File: config.mk
export PLATFORM = ihp-sg13g2
export DESIGN_NAME = reaction_timer_ctrl_flat
export DESIGN_NICKNAME = d
export VERILOG_FILES = /design/src/rtl/reaction_timer_ctrl_pkg.sv /design/src/rtl/reaction_timer_ctrl_if.sv /design/src/rtl/reaction_timer_ctrl_bcd_ms_counter.sv /design/src/rtl/reaction_timer_ctrl.sv /design/src/flat_wrapper.sv
export SDC_FILE = /design/constraint.sdc
export NUM_CORES = 1
export LEC_CHECK = 0
export ABC_AREA = 1
export BUFFER_PORTS_ARGS = -buffer_cell sg13g2_buf_2
export CORE_MARGIN = 35
export CORE_UTILIZATION = 52
export CTS_CLUSTER_DIAMETER = 120
export CTS_CLUSTER_SIZE = 4
export DETAILED_ROUTE_END_ITERATION = 7
export PLACE_DENSITY_LB_ADDON = 0.2
export SYNTH_ARGS = -nofsm -noshare
export SYNTH_HDL_FRONTEND = slang
export SYNTH_SLANG_ARGS = --single-unit
File: constraint.sdc
create_clock -name clk -period 1.5 [get_ports clk]
set_clock_uncertainty 0.2 [all_clocks]
set_input_delay 0.15 -clock clk [delete_from_list [all_inputs] [get_ports clk]]
set_output_delay 0.15 -clock clk [all_outputs]
set_load 0.005 [all_outputs]
File: src/rtl/reaction_timer_ctrl_pkg.sv
// rtl/reaction_timer_ctrl_pkg.sv - shared state codes and constants for the reaction timer
package reaction_timer_ctrl_pkg;

  typedef enum logic [2:0] {
    ST_A = 3'd0,  // idle
    ST_B = 3'd1,  // arm
    ST_C = 3'd2,  // pre-go delay
    ST_D = 3'd3,  // timing
    ST_E = 3'd4,  // result
    ST_F = 3'd5   // fault: false start or overflow
  } state_t;

  localparam logic [15:0] LFSR_SEED = 16'hACE1;
  // Fibonacci taps 16,14,13,11 as bit positions 15,13,12,10
  localparam logic [15:0] LFSR_TAPS = 16'hB400;
  localparam logic [3:0]  BCD_MAX   = 4'd9;

endpackage

File: src/rtl/reaction_timer_ctrl_if.sv
// rtl/reaction_timer_ctrl_if.sv - button-side inputs and display-side outputs of the reaction timer
interface reaction_timer_ctrl_if;
  logic       start;
  logic       stop;
  logic [2:0] state;
  logic [3:0] ones;
  logic [3:0] tenths;
  logic [3:0] hundreths;
  logic [3:0] thousandths;
  logic       led_go;

  modport master (
    output start, stop,
    input  state, ones, tenths, hundreths, thousandths, led_go
  );

  modport slave (
    input  start, stop,
    output state, ones, tenths, hundreths, thousandths, led_go
  );
endinterface

File: src/rtl/reaction_timer_ctrl_bcd_ms_counter.sv
// rtl/reaction_timer_ctrl_bcd_ms_counter.sv - 4-digit cascaded BCD millisecond counter, saturating at 9999
module bcd_ms_counter
  import reaction_timer_ctrl_pkg::*;
(
  input  logic       clk,
  input  logic       reset,
  input  logic       i_clr,
  input  logic       i_en,
  output logic [3:0] o_ones,
  output logic [3:0] o_tenths,
  output logic [3:0] o_hundreths,
  output logic [3:0] o_thousandths,
  output logic       o_full
);

  logic [3:0] r_ones, r_tenths, r_hundreths, r_thousandths;
  logic       w_full;

  assign w_full = (r_ones == BCD_MAX) && (r_tenths == BCD_MAX) &&
                  (r_hundreths == BCD_MAX) && (r_thousandths == BCD_MAX);

  // Saturates at 9999 even if enabled, so the display never wraps to 0000
  always_ff @(posedge clk) begin
    if (reset || i_clr) begin
      r_ones        <= 4'd0;
      r_tenths      <= 4'd0;
      r_hundreths   <= 4'd0;
      r_thousandths <= 4'd0;
    end else if (i_en && !w_full) begin
      if (r_thousandths == BCD_MAX) begin
        r_thousandths <= 4'd0;
        if (r_hundreths == BCD_MAX) begin
          r_hundreths <= 4'd0;
          if (r_tenths == BCD_MAX) begin
            r_tenths <= 4'd0;
            r_ones   <= r_ones + 4'd1;
          end else begin
            r_tenths <= r_tenths + 4'd1;
          end
        end else begin
          r_hundreths <= r_hundreths + 4'd1;
        end
      end else begin
        r_thousandths <= r_thousandths + 4'd1;
      end
    end
  end

  assign o_ones        = r_ones;
  assign o_tenths      = r_tenths;
  assign o_hundreths   = r_hundreths;
  assign o_thousandths = r_thousandths;
  assign o_full        = w_full;

endmodule

File: src/rtl/reaction_timer_ctrl.sv
// rtl/reaction_timer_ctrl.sv - reaction-timer FSM with ms prescaler, LFSR pre-go delay and BCD result
module reaction_timer_ctrl
  import reaction_timer_ctrl_pkg::*;
#(
  parameter int TICK_DIV        = 50000,
  parameter int DELAY_MIN_MS    = 1000,
  parameter int DELAY_RAND_BITS = 11
) (
  input  logic                 clk,
  input  logic                 reset,
  reaction_timer_ctrl_if.slave bus
);

  localparam int PW = (TICK_DIV > 1) ? $clog2(TICK_DIV) : 1;
  localparam int DW = 13;
  localparam logic [15:0] RAND_MASK = 16'((32'd1 << DELAY_RAND_BITS) - 32'd1);

  state_t          r_state;
  logic [PW-1:0]   r_presc;
  logic [15:0]     r_lfsr;
  logic [DW-1:0]   r_delay;
  logic            r_led_go;

  logic            w_tick;
  logic            w_go;
  logic            w_full;
  logic            w_cnt_en;
  logic            w_cnt_clr;
  logic [DW-1:0]   w_delay_load;

  assign w_tick       = (r_presc == PW'(TICK_DIV - 1));
  assign w_go         = (r_state == ST_C) && !bus.stop && w_tick && (r_delay == DW'(1));
  assign w_delay_load = DW'(DELAY_MIN_MS) + DW'(r_lfsr & RAND_MASK);
  assign w_cnt_clr    = (r_state == ST_B);
  // A stop on a tick cycle wins, so the frozen result excludes that tick
  assign w_cnt_en     = (r_state == ST_D) && w_tick && !bus.stop;

  always_ff @(posedge clk) begin
    if (reset || w_tick || w_go) r_presc <= '0;
    else                         r_presc <= r_presc + PW'(1);
  end

  always_ff @(posedge clk) begin
    if (reset) r_lfsr <= LFSR_SEED;
    else       r_lfsr <= {r_lfsr[14:0], ^(r_lfsr & LFSR_TAPS)};
  end

  always_ff @(posedge clk) begin
    if (reset) begin
      r_state  <= ST_A;
      r_delay  <= '0;
      r_led_go <= 1'b0;
    end else begin
      case (r_state)
        ST_A: if (bus.start) r_state <= ST_B;
        ST_B: begin
          r_delay <= w_delay_load;
          r_state <= ST_C;
        end
        ST_C: begin
          if (bus.stop) begin
            r_state <= ST_F;
          end else if (w_tick) begin
            if (r_delay == DW'(1)) begin
              r_state  <= ST_D;
              r_led_go <= 1'b1;
            end else begin
              r_delay <= r_delay - DW'(1);
            end
          end
        end
        ST_D: begin
          if (bus.stop) begin
            r_state  <= ST_E;
            r_led_go <= 1'b0;
          end else if (w_tick && w_full) begin
            r_state  <= ST_F;
            r_led_go <= 1'b0;
          end
        end
        ST_E, ST_F: if (bus.start) r_state <= ST_B;
        default: begin
          r_state  <= ST_A;
          r_led_go <= 1'b0;
        end
      endcase
    end
  end

  bcd_ms_counter u_bcd (
    .clk           (clk),
    .reset         (reset),
    .i_clr         (w_cnt_clr),
    .i_en          (w_cnt_en),
    .o_ones        (bus.ones),
    .o_tenths      (bus.tenths),
    .o_hundreths   (bus.hundreths),
    .o_thousandths (bus.thousandths),
    .o_full        (w_full)
  );

  assign bus.state  = r_state;
  assign bus.led_go = r_led_go;

endmodule

File: src/flat_wrapper.sv
// flat-port wrapper written by rule: the top's interface ports become plain ports
module reaction_timer_ctrl_flat import reaction_timer_ctrl_pkg::*;
#(
  parameter int TICK_DIV        = 50000,
  parameter int DELAY_MIN_MS    = 1000,
  parameter int DELAY_RAND_BITS = 11
)
  (clk, reset, bus_start, bus_stop, bus_state, bus_ones, bus_tenths, bus_hundreths, bus_thousandths, bus_led_go);
  reaction_timer_ctrl_if bus_i ();
  input  logic clk;
  input  logic reset;
  input wire logic [$bits(bus_i.start)-1:0] bus_start;
  input wire logic [$bits(bus_i.stop)-1:0] bus_stop;
  output wire logic [$bits(bus_i.state)-1:0] bus_state;
  output wire logic [$bits(bus_i.ones)-1:0] bus_ones;
  output wire logic [$bits(bus_i.tenths)-1:0] bus_tenths;
  output wire logic [$bits(bus_i.hundreths)-1:0] bus_hundreths;
  output wire logic [$bits(bus_i.thousandths)-1:0] bus_thousandths;
  output wire logic [$bits(bus_i.led_go)-1:0] bus_led_go;
  assign bus_i.start = bus_start;
  assign bus_i.stop = bus_stop;
  assign bus_state = bus_i.state;
  assign bus_ones = bus_i.ones;
  assign bus_tenths = bus_i.tenths;
  assign bus_hundreths = bus_i.hundreths;
  assign bus_thousandths = bus_i.thousandths;
  assign bus_led_go = bus_i.led_go;
  reaction_timer_ctrl #(.TICK_DIV(TICK_DIV), .DELAY_MIN_MS(DELAY_MIN_MS), .DELAY_RAND_BITS(DELAY_RAND_BITS)) u_core (.clk(clk), .reset(reset), .bus(bus_i));
endmodule
==> flow_metrics.tcl, run 1 <==
set metrics [dict create \
    grt_use_total_pct 5.35 \
    avgSynthCellArea_um2 14.7 \
    max-cap-violations 0 \
    drv_fanout 1 \
    die_height_um 179 \
    gr-usage-metal3_pct 7.76 \
    grt_pass1_wl_mm 19.8 \
    fmax_mhz 635 \
    rsz0062_at_grt "true" \
    gr-total-overflow 0 \
    viasPerCell 5.25 \
    p_int_mw 4.15 \
    antenna_found_initial 0 \
    outcome "finished, violations left" \
    ant_nets 0 \
    cts_max_level 4 \
    path_max_fanout 4 \
    grt_pass1_vias 3399 \
    min_period_over_period_pct 105 \
    die_w_um 179 \
    violations "fanout limit, setup timing" \
    cp.arrival_ns 1.58 \
    slew_headroom_pct 91.5 \
    synth_cell_type_count 29 \
    required_ns 1.51 \
    finalSetupViolCount 13 \
    ys_ff_latch 65 \
    setup_slack_ns -0.0739 \
    power_switching_mw 1.46 \
    hold_viol_final 0 \
    clkTransAtPathRegs_ns 0.03 \
    cts_max_path_buffers 2 \
    final_cell_mix "buf_1 (107), tiehi (65), inv_1 (64)" \
    crit_top_cell "nor2_2" \
    yosysSeqAreaShare_pct 51.8 \
    synthCells 419 \
    place.gp.congestion 0.502 \
    metal4_usage_pct 0.0698 \
    cp-start-kind "register" \
    synth_comb_area_leader "simple AND/OR/NAND/NOR gates" \
    clockPowerShare_pct 24.0 \
    port_buffers 23 \
    max_stage_delay_ns 0.19 \
    diodes 0 \
    tightest_slew_ns 0.212 \
    p_sw_share_pct 26.0 \
    synth_xor_area_share_pct 2.60 \
    period_needed_ns 1.57 \
    drt-total-wl_mm 12.7 \
    rows 28 \
    vias 3478 \
    slowest_stage "dfrbpq_2" \
    tritoncts "done" \
    power_mw 5.61 \
    yosys_warnings 1 \
    drive_gt1_share_pct 21.1 \
    hpwl_mm 8.97 \
    layout_commonest_cell "buf_1" \
    yosys.area_share.simple_pct 28.1 \
    grt_util_metal2_pct 14.3 \
    crit_chain "inv_2, buf_2, nand4_1, nor3_1, nand4_1, nor2b_2, nand2_2, nor2_2, inv_4, nor2_2, nor2_2, nor3_2" \
    die-area_mm2 0.0319 \
    syn_to_final_growth_pct 39.2 \
    cts_buffers 17 \
    start_util_pct 53.6 \
    power_frac_comb_pct 27.4 \
    worstHoldPathType "register to register" \
    ir_worst_vdd_v 0.0118 \
    drt_first_iter_violations 243 \
    criticalPathCategory "register to register" \
    cts_root_buf "buf_4" \
    p_seq_share_pct 48.6 \
    holdWs_ns 0.0634 \
    drc 0 \
    grt_max_degree 17 \
    synth_compound_area_share_pct 10.5 \
    fp.coreArea_mm2 0.0115 \
    taps 0 \
    num-nets-final 653 \
    yosys-mux-area-fraction_pct 0 \
    io_pins 24 \
    p_leak_nw 233 \
    drv_slew 0 \
    firstDrtPassIters 4 \
    grt-busiest-layer "Metal2" \
    finalSetupTns_ns -0.407 \
    endpoint_kind "register" \
    clkSinkCount 65 \
    wire_per_inst_um 19.1 \
    clk_latency_ns 0.33 \
    syn_area_mm2 0.00615 \
    powerDensity_mw_per_mm2 656 \
]
==> stage by stage <==
stage | std cells | cell area, µm² | utilization, % | setup slack (ns)
floorplan | 483 | 6610 | - | 0.00358
global placement | 591 | 7440 | 64.8 | -0.0343
detailed placement | 591 | 7440 | 64.8 | -0.110
CTS | 650 | 8250 | 71.9 | -0.0258
global route | 662 | 8560 | 74.6 | -0.190
finish | 662 | 8560 | 74.6 | -0.0739
==> final timing paths <==
check	startpoint	to	slack [ns]	depth (start not counted)
worst max-delay path	u_core.r_presc[10]	u_core.u_bcd.o_tenths[3]	-0.07	12
worst min-delay path	u_core.r_lfsr[11]	u_core.r_lfsr[12]	0.06	1
worst max register to register	u_core.r_presc[10]	u_core.u_bcd.o_tenths[3]	-0.07	12
worst min register to register	u_core.r_lfsr[11]	u_core.r_lfsr[12]	0.06	1
==> per-layer routing <==
metal | wire length [µm] | vias up
Metal5 | 56 | -
Metal4 | 617 | 3
Metal3 | 4980 | 128
Metal1 | - | 1826
Metal2 | 7010 | 1521
==> power groups by stage <==
stage | registers [mW] | logic [mW] | clock network (mW)
after detailed placement | 2.74 | 1.08 | 0
final | 2.73 | 1.54 | 1.35
after CTS | 2.72 | 1.34 | 1.38
after global routing | 2.74 | 1.68 | 1.46
after global placement | 2.74 | 1.04 | 0
after floorplan | 2.73 | 0.728 | 0
==> registers in the layout, summed over array words and instances (netlist names) <==
name                        cells
u_core.r_lfsr                  16
u_core.r_presc                 16
u_core.r_delay                 13
u_core.u_bcd.o_hundreths        4
u_core.u_bcd.o_ones             4
u_core.u_bcd.o_tenths           4
u_core.u_bcd.o_thousandths      4
u_core.bus.state                3
u_core.bus.led_go               1
==> logic make-up after synthesis <==
kind of cell | after synthesis
AND/OR/NAND/NOR | 201
AO/OA/AOI/OAI | 69
buffers and inverters | 72
other | 1
flip-flops | 65
XOR/XNOR | 11
==> worst max-delay path, delay by kind of cell (launching register included) <==
family	cells	cell delay (ns)
AND/OR/NAND/NOR	9	0.89
flip-flops	1	0.19
buffers and inverters	3	0.16
==> what timing repair did <==
action,4_1_cts,5_1_grt
resized for setup,31,56
hold endpoints to repair,14,0
endpoints found under the setup margin,27,38
hold buffers,3,0
setup buffers,24,17
pin swaps,19,32
==> cell usage after synthesis, drive strengths merged <==
cell type	n	area share (%)
dfrbpq	65	52
inv	64	5.7
nor2	60	7.2
nand2	49	6.0
a21oi	39	5.8
nor3	36	5.8
o21ai	25	3.7
nor2b	15	2.3
nand3	12	1.8
nand4	11	1.9
buf	8	1.2
nand2b	8	1.2
xnor2	8	1.9
nor4	4	0.89
and2	3	0.44
xor2	3	0.71
a221oi	2	0.47
a22oi	2	0.35
nand3b	2	0.41
a21o	1	0.21
or2	1	0.15
tiehi	1	0.12
==> layout make-up <==
type	instances	area (µm²)
Inverter	64	383
Clock buffer	17	392
Fill cell	526	2920
Multi-Input combinational cell	281	2740
Tie cell	65	472
Timing Repair Buffer	155	1300
Clock inverter	15	81.6
Sequential cell	65	3200
Power figures use the tool's default switching activity.
==> inputs of run 2 (changes only) <==
RECOVER_POWER = 25   (was not set)
==> run 2 against run 1 <==
  * The flow still finishes with violations (fanout limit, setup timing)
  * Critical path type unchanged
  * Combinational power barely moved
  * Power barely moved
  * Sequential power barely moved
  * Cell count did not move
  * Global-route usage did not move
  * First-iteration DRC count fell by 10%
  * Fmax fell by 0.13%
  * Die area did not move
==> flow_metrics.tcl, run 2 (same netlist as run 1, synthesis figures left out) <==
set metrics [dict create \
    cts_max_path_buffers 2 \
    reg2reg_slack_ns -0.08 \
    io_pins 24 \
    clkTransAtPathRegs_ns 0.03 \
    drc 0 \
    tightest_slew_ns 0.212 \
    drv_fanout 1 \
    grt_max_degree 17 \
    cp-start-kind "register" \
    endpoint_kind "register" \
    ir_worst_vdd_v 0.0118 \
    rr_worst_depth 12 \
    place.gp.congestion 0.502 \
    path_max_fanout 4 \
    taps 0 \
    die_w_um 179 \
    antenna_found_initial 0 \
    setup_slack_ns -0.0760 \
    firstDrtPassIters 4 \
    fin_util_pct 74.5 \
    layout_commonest_cell "buf_1" \
    min_from "u_core.r_lfsr[11]" \
    rows 28 \
    port_buffers 23 \
    worstHoldPathType "register to register" \
    drt_first_iter_violations 218 \
    clk_latency_ns 0.33 \
    fp.coreArea_mm2 0.0115 \
    cp.arrival_ns 1.59 \
    diodes 0 \
    slew_headroom_pct 91.6 \
    rsz0062_at_grt "true" \
    grt_pass1_vias 3399 \
    powerDensity_mw_per_mm2 656 \
    wire_per_inst_um 19.1 \
    grt_pass1_wl_mm 19.8 \
    cts_root_buf "buf_4" \
    drt-total-wl_mm 12.6 \
    required_ns 1.51 \
    clkSinkCount 65 \
    syn_to_final_growth_pct 39.2 \
    die-area_mm2 0.0319 \
    drive_gt1_share_pct 20.8 \
    gr-total-overflow 0 \
    min_path_cells 1 \
    min_period_over_period_pct 105 \
    cts_buffers 17 \
    die_height_um 179 \
    drv_slew 0 \
    r2r-start "u_core.r_presc[10]" \
    period_needed_ns 1.58 \
    start_util_pct 53.6 \
    final_cell_mix "buf_1 (109), tiehi (65), inv_1 (64)" \
    criticalPathCategory "register to register" \
    fmax_mhz 635 \
    violations "fanout limit, setup timing" \
    fillers 527 \
    tritoncts "done" \
    finalSetupViolCount 14 \
    r2r-end "u_core.u_bcd.o_tenths[3]" \
    max-cap-violations 0 \
    p_leak_nw 233 \
    outcome "finished, violations left" \
    ant_nets 0 \
    num-nets-final 653 \
    pre_cts_slack_ns -0.110 \
    grt_use_total_pct 5.35 \
    viasPerCell 5.28 \
    hold_end "u_core.r_lfsr[12]" \
    cts_max_level 4 \
    vias 3493 \
    hold_viol_final 0 \
    hpwl_mm 8.97 \
    reg_top3 "u_core.r_lfsr (16), u_core.r_presc (16), u_core.r_delay (13)" \
]
[run 2: timing repair]
action                                  in CTS  in global routing
endpoints found under the setup margin      27                 38
hold buffers                                 3                  0
resized for setup                           31                 56
endpoints found under the hold margin       14                  0
pin swaps                                   19                 32
setup buffers                               24                 17
[run 2: critical path: stages, from the launching register on]
cell	delay (ns)
dfrbpq_2	0.19
inv_2	0.03
buf_2	0.07
nand4_1	0.13
nor3_1	0.11
nand4_1	0.18
nor2b_2	0.10
nand2_2	0.08
nor2_2	0.09
inv_4	0.06
nor2_2	0.07
nor2_2	0.05
nor3_2	0.08
[run 2: worst max path at each step]
stage / from / to / depth (start not counted)
finish: u_core.r_presc[10] / u_core.u_bcd.o_tenths[3] / 12
CTS: u_core.r_presc[10] / u_core.u_bcd.o_tenths[2] / 11
floorplan: u_core.r_presc[0] / u_core.r_presc[15] / 9
detailed placement: u_core.r_presc[13] / u_core.r_delay[1] / 10
global route: u_core.r_presc[10] / u_core.u_bcd.o_tenths[3] / 12
global placement: u_core.r_presc[13] / u_core.r_delay[9] / 10
[run 2: power breakdown]
part,switching [mW],internal [mW]
logic,0.841,0.692
clock network,0.519,0.833
registers,0.100,2.63
[run 2: cell type report]
class | count | area (µm²) | area share [%]
timing repair buffer | 155 | 1290 | 15.1
multi-input combinational | 281 | 2740 | 32.0
clock inverter | 15 | 81.6 | 0.954
tie | 65 | 472 | 5.51
clock buffer | 17 | 392 | 4.58
sequential | 65 | 3200 | 37.4
inverter | 64 | 383 | 4.47
[run 2: through the flow]
| stage | std cells | area (µm²) | total power [mW] | hold WS, ns | TNS [ns] |
|---|---|---|---|---|---|
| 2_1_floorplan | 483 | 6610 | 3.46 | 0.0464 | 0 |
| 3_3_place_gp | 591 | 7440 | 3.78 | 0.0551 | -0.132 |
| 3_5_place_dp | 591 | 7440 | 3.82 | 0.0588 | -1.27 |
| 4_1_cts | 650 | 8250 | 5.44 | 0.0671 | -0.0715 |
| 5_1_grt | 662 | 8560 | 5.88 | 0.0699 | -3.73 |
| 6_report | 662 | 8560 | 5.61 | 0.0632 | -0.375 |
[run 2: per-layer routing]
metal	up-vias	GRT usage (%)	wire length [µm]
Metal1	1826	-	-
Metal2	1532	14.3	6980
Metal3	133	7.76	5040
Metal4	2	0.0698	627
Metal5	-	0	3
==> inputs of run 3 (changes only) <==
CTS_CLUSTER_SIZE = not set   (was 4)
SETUP_SLACK_MARGIN = 0.4   (was not set)
==> run 3 against run 2 <==
  * The run still ends with fanout limit, setup timing unresolved
  * First-iteration DRC count decreased by 24%
  * Utilization increased by 4.3 points
  * Cell area increased by 5.7%
  * Sequential cell count unchanged
  * Power increased by 2.7%
  * Critical path type unchanged
  * Largest power group unchanged
==> flow_metrics.tcl, run 3 (same netlist as run 1, synthesis figures left out) <==
set metrics [dict create \
    violations "fanout limit, setup timing" \
    cts_max_path_buffers 2 \
    period_needed_ns 1.61 \
    tritoncts "done" \
    clkTransAtPathRegs_ns 0.03 \
    endpoint_kind "register" \
    holdWs_ns 0.0257 \
    clk_latency_ns 0.33 \
    start_util_pct 53.6 \
    num-nets-final 651 \
    taps 0 \
    path_max_fanout 4 \
    viasPerCell 5.28 \
    layout_commonest_cell "buf_1" \
    hold_viol_final 0 \
    worstHoldPathType "input port to register" \
    fmax_mhz 621 \
    drc 0 \
    cts_max_level 4 \
    rsz0062_at_grt "true" \
    port_buffers 23 \
    cts_buffers 17 \
    cts_root_buf "buf_4" \
    drv_fanout 1 \
    drt-total-wl_mm 13.6 \
    die_w_um 179 \
    required_ns 1.49 \
    syn_to_final_growth_pct 47.2 \
    io_pins 24 \
    hpwl_mm 8.69 \
    pre_cts_slack_ns -0.0567 \
    grt_pass1_vias 3408 \
    power_mw 5.76 \
    max-cap-violations 0 \
    firstDrtPassIters 5 \
    fp.coreArea_mm2 0.0115 \
    slew_headroom_pct 92.5 \
    drt_first_iter_violations 166 \
    cp.arrival_ns 1.60 \
    drv_slew 0 \
    reg_top3 "u_core.r_lfsr (16), u_core.r_presc (16), u_core.r_delay (13)" \
    powerDensity_mw_per_mm2 637 \
    diodes 0 \
    clkSinkCount 65 \
    setup_slack_ns -0.110 \
    min_period_over_period_pct 107 \
    antenna_found_initial 0 \
    cp-start-kind "register" \
    rows 28 \
    finalSetupViolCount 33 \
    grt_pass1_wl_mm 20.3 \
    gr-total-overflow 0 \
    die_height_um 179 \
    p_leak_nw 223 \
    place.gp.congestion 0.475 \
    tightest_slew_ns 0.189 \
    die-area_mm2 0.0319 \
    wire_per_inst_um 20.5 \
    criticalPathCategory "register to register" \
    grt_use_total_pct 5.45 \
    ir_worst_vdd_v 0.0128 \
    fin_util_pct 78.8 \
    drive_gt1_share_pct 32.0 \
    vias 3486 \
    outcome "finished, violations left" \
    grt_max_degree 17 \
    ant_nets 0 \
    final_cell_mix "buf_1 (92), tiehi (65), inv_1 (55)" \
]
[run 3: layout make-up]
class	instances	area, µm²
Multi-Input combinational cell	281	2950
Timing Repair Buffer	153	1520
Tie cell	65	472
Fill cell	453	2430
Clock inverter	15	81.6
Sequential cell	65	3220
Inverter	64	414
Clock buffer	17	392
[run 3: what timing repair did]
action | in CTS | in global routing
endpoints found under the hold margin | 21 | 0
cloned | 0 | 0
pin swaps | 43 | 32
setup buffers | 37 | 13
hold buffers | 6 | 0
setup endpoints to repair | 50 | 63
gates resized for setup | 74 | 57
[run 3: metrics by stage]
stage                     area, µm²  TNS, ns  instances
after floorplan                6760        0        483
after global placement         7440        0        572
after detailed placement       7440   -0.370        572
after CTS                      8680   -0.102        647
after global routing           9050    -4.22        660
final                          9050    -1.22        660
[run 3: worst max-delay path, cell delays in order (launching register included)]
cell      delay, ns
dfrbpq_2       0.19
inv_2          0.04
nor3_2         0.14
buf_1          0.11
inv_2          0.03
nor2_2         0.07
nand4_1        0.12
nor2b_2        0.10
nand2_2        0.08
nor2_2         0.12
buf_2          0.12
o21ai_1        0.06
a21oi_1        0.10
[run 3: routing by layer]
layer	global-route usage, %	part of all wire [%]	vias to the layer above	routed length, µm
Metal4	0.363	6.5	2	875
Metal1	-	-	1822	-
Metal2	14.9	58	1509	7900
Metal5	0	0.081	-	11
Metal3	7.43	35	153	4760
[run 3: path summary, 6_finish.rpt]
path | endpoint | slack (ns) | startpoint | depth (start not counted)
setup / recovery | u_core.u_bcd.o_tenths[2] | -0.11 | u_core.r_presc[2] | 12
hold / removal | u_core.bus.state[0] | 0.03 | bus_stop | 5
setup reg to reg | u_core.u_bcd.o_tenths[2] | -0.11 | u_core.r_presc[2] | 12
hold reg to reg | u_core.r_lfsr[12] | 0.07 | u_core.r_lfsr[11] | 1
[run 3: power breakdown]
part           switching (mW)  total [mW]  internal (mW)
combinational           0.862        1.65          0.790
sequential              0.116        2.75           2.63
clock                   0.530        1.36          0.833
total                    1.51        5.76           4.26
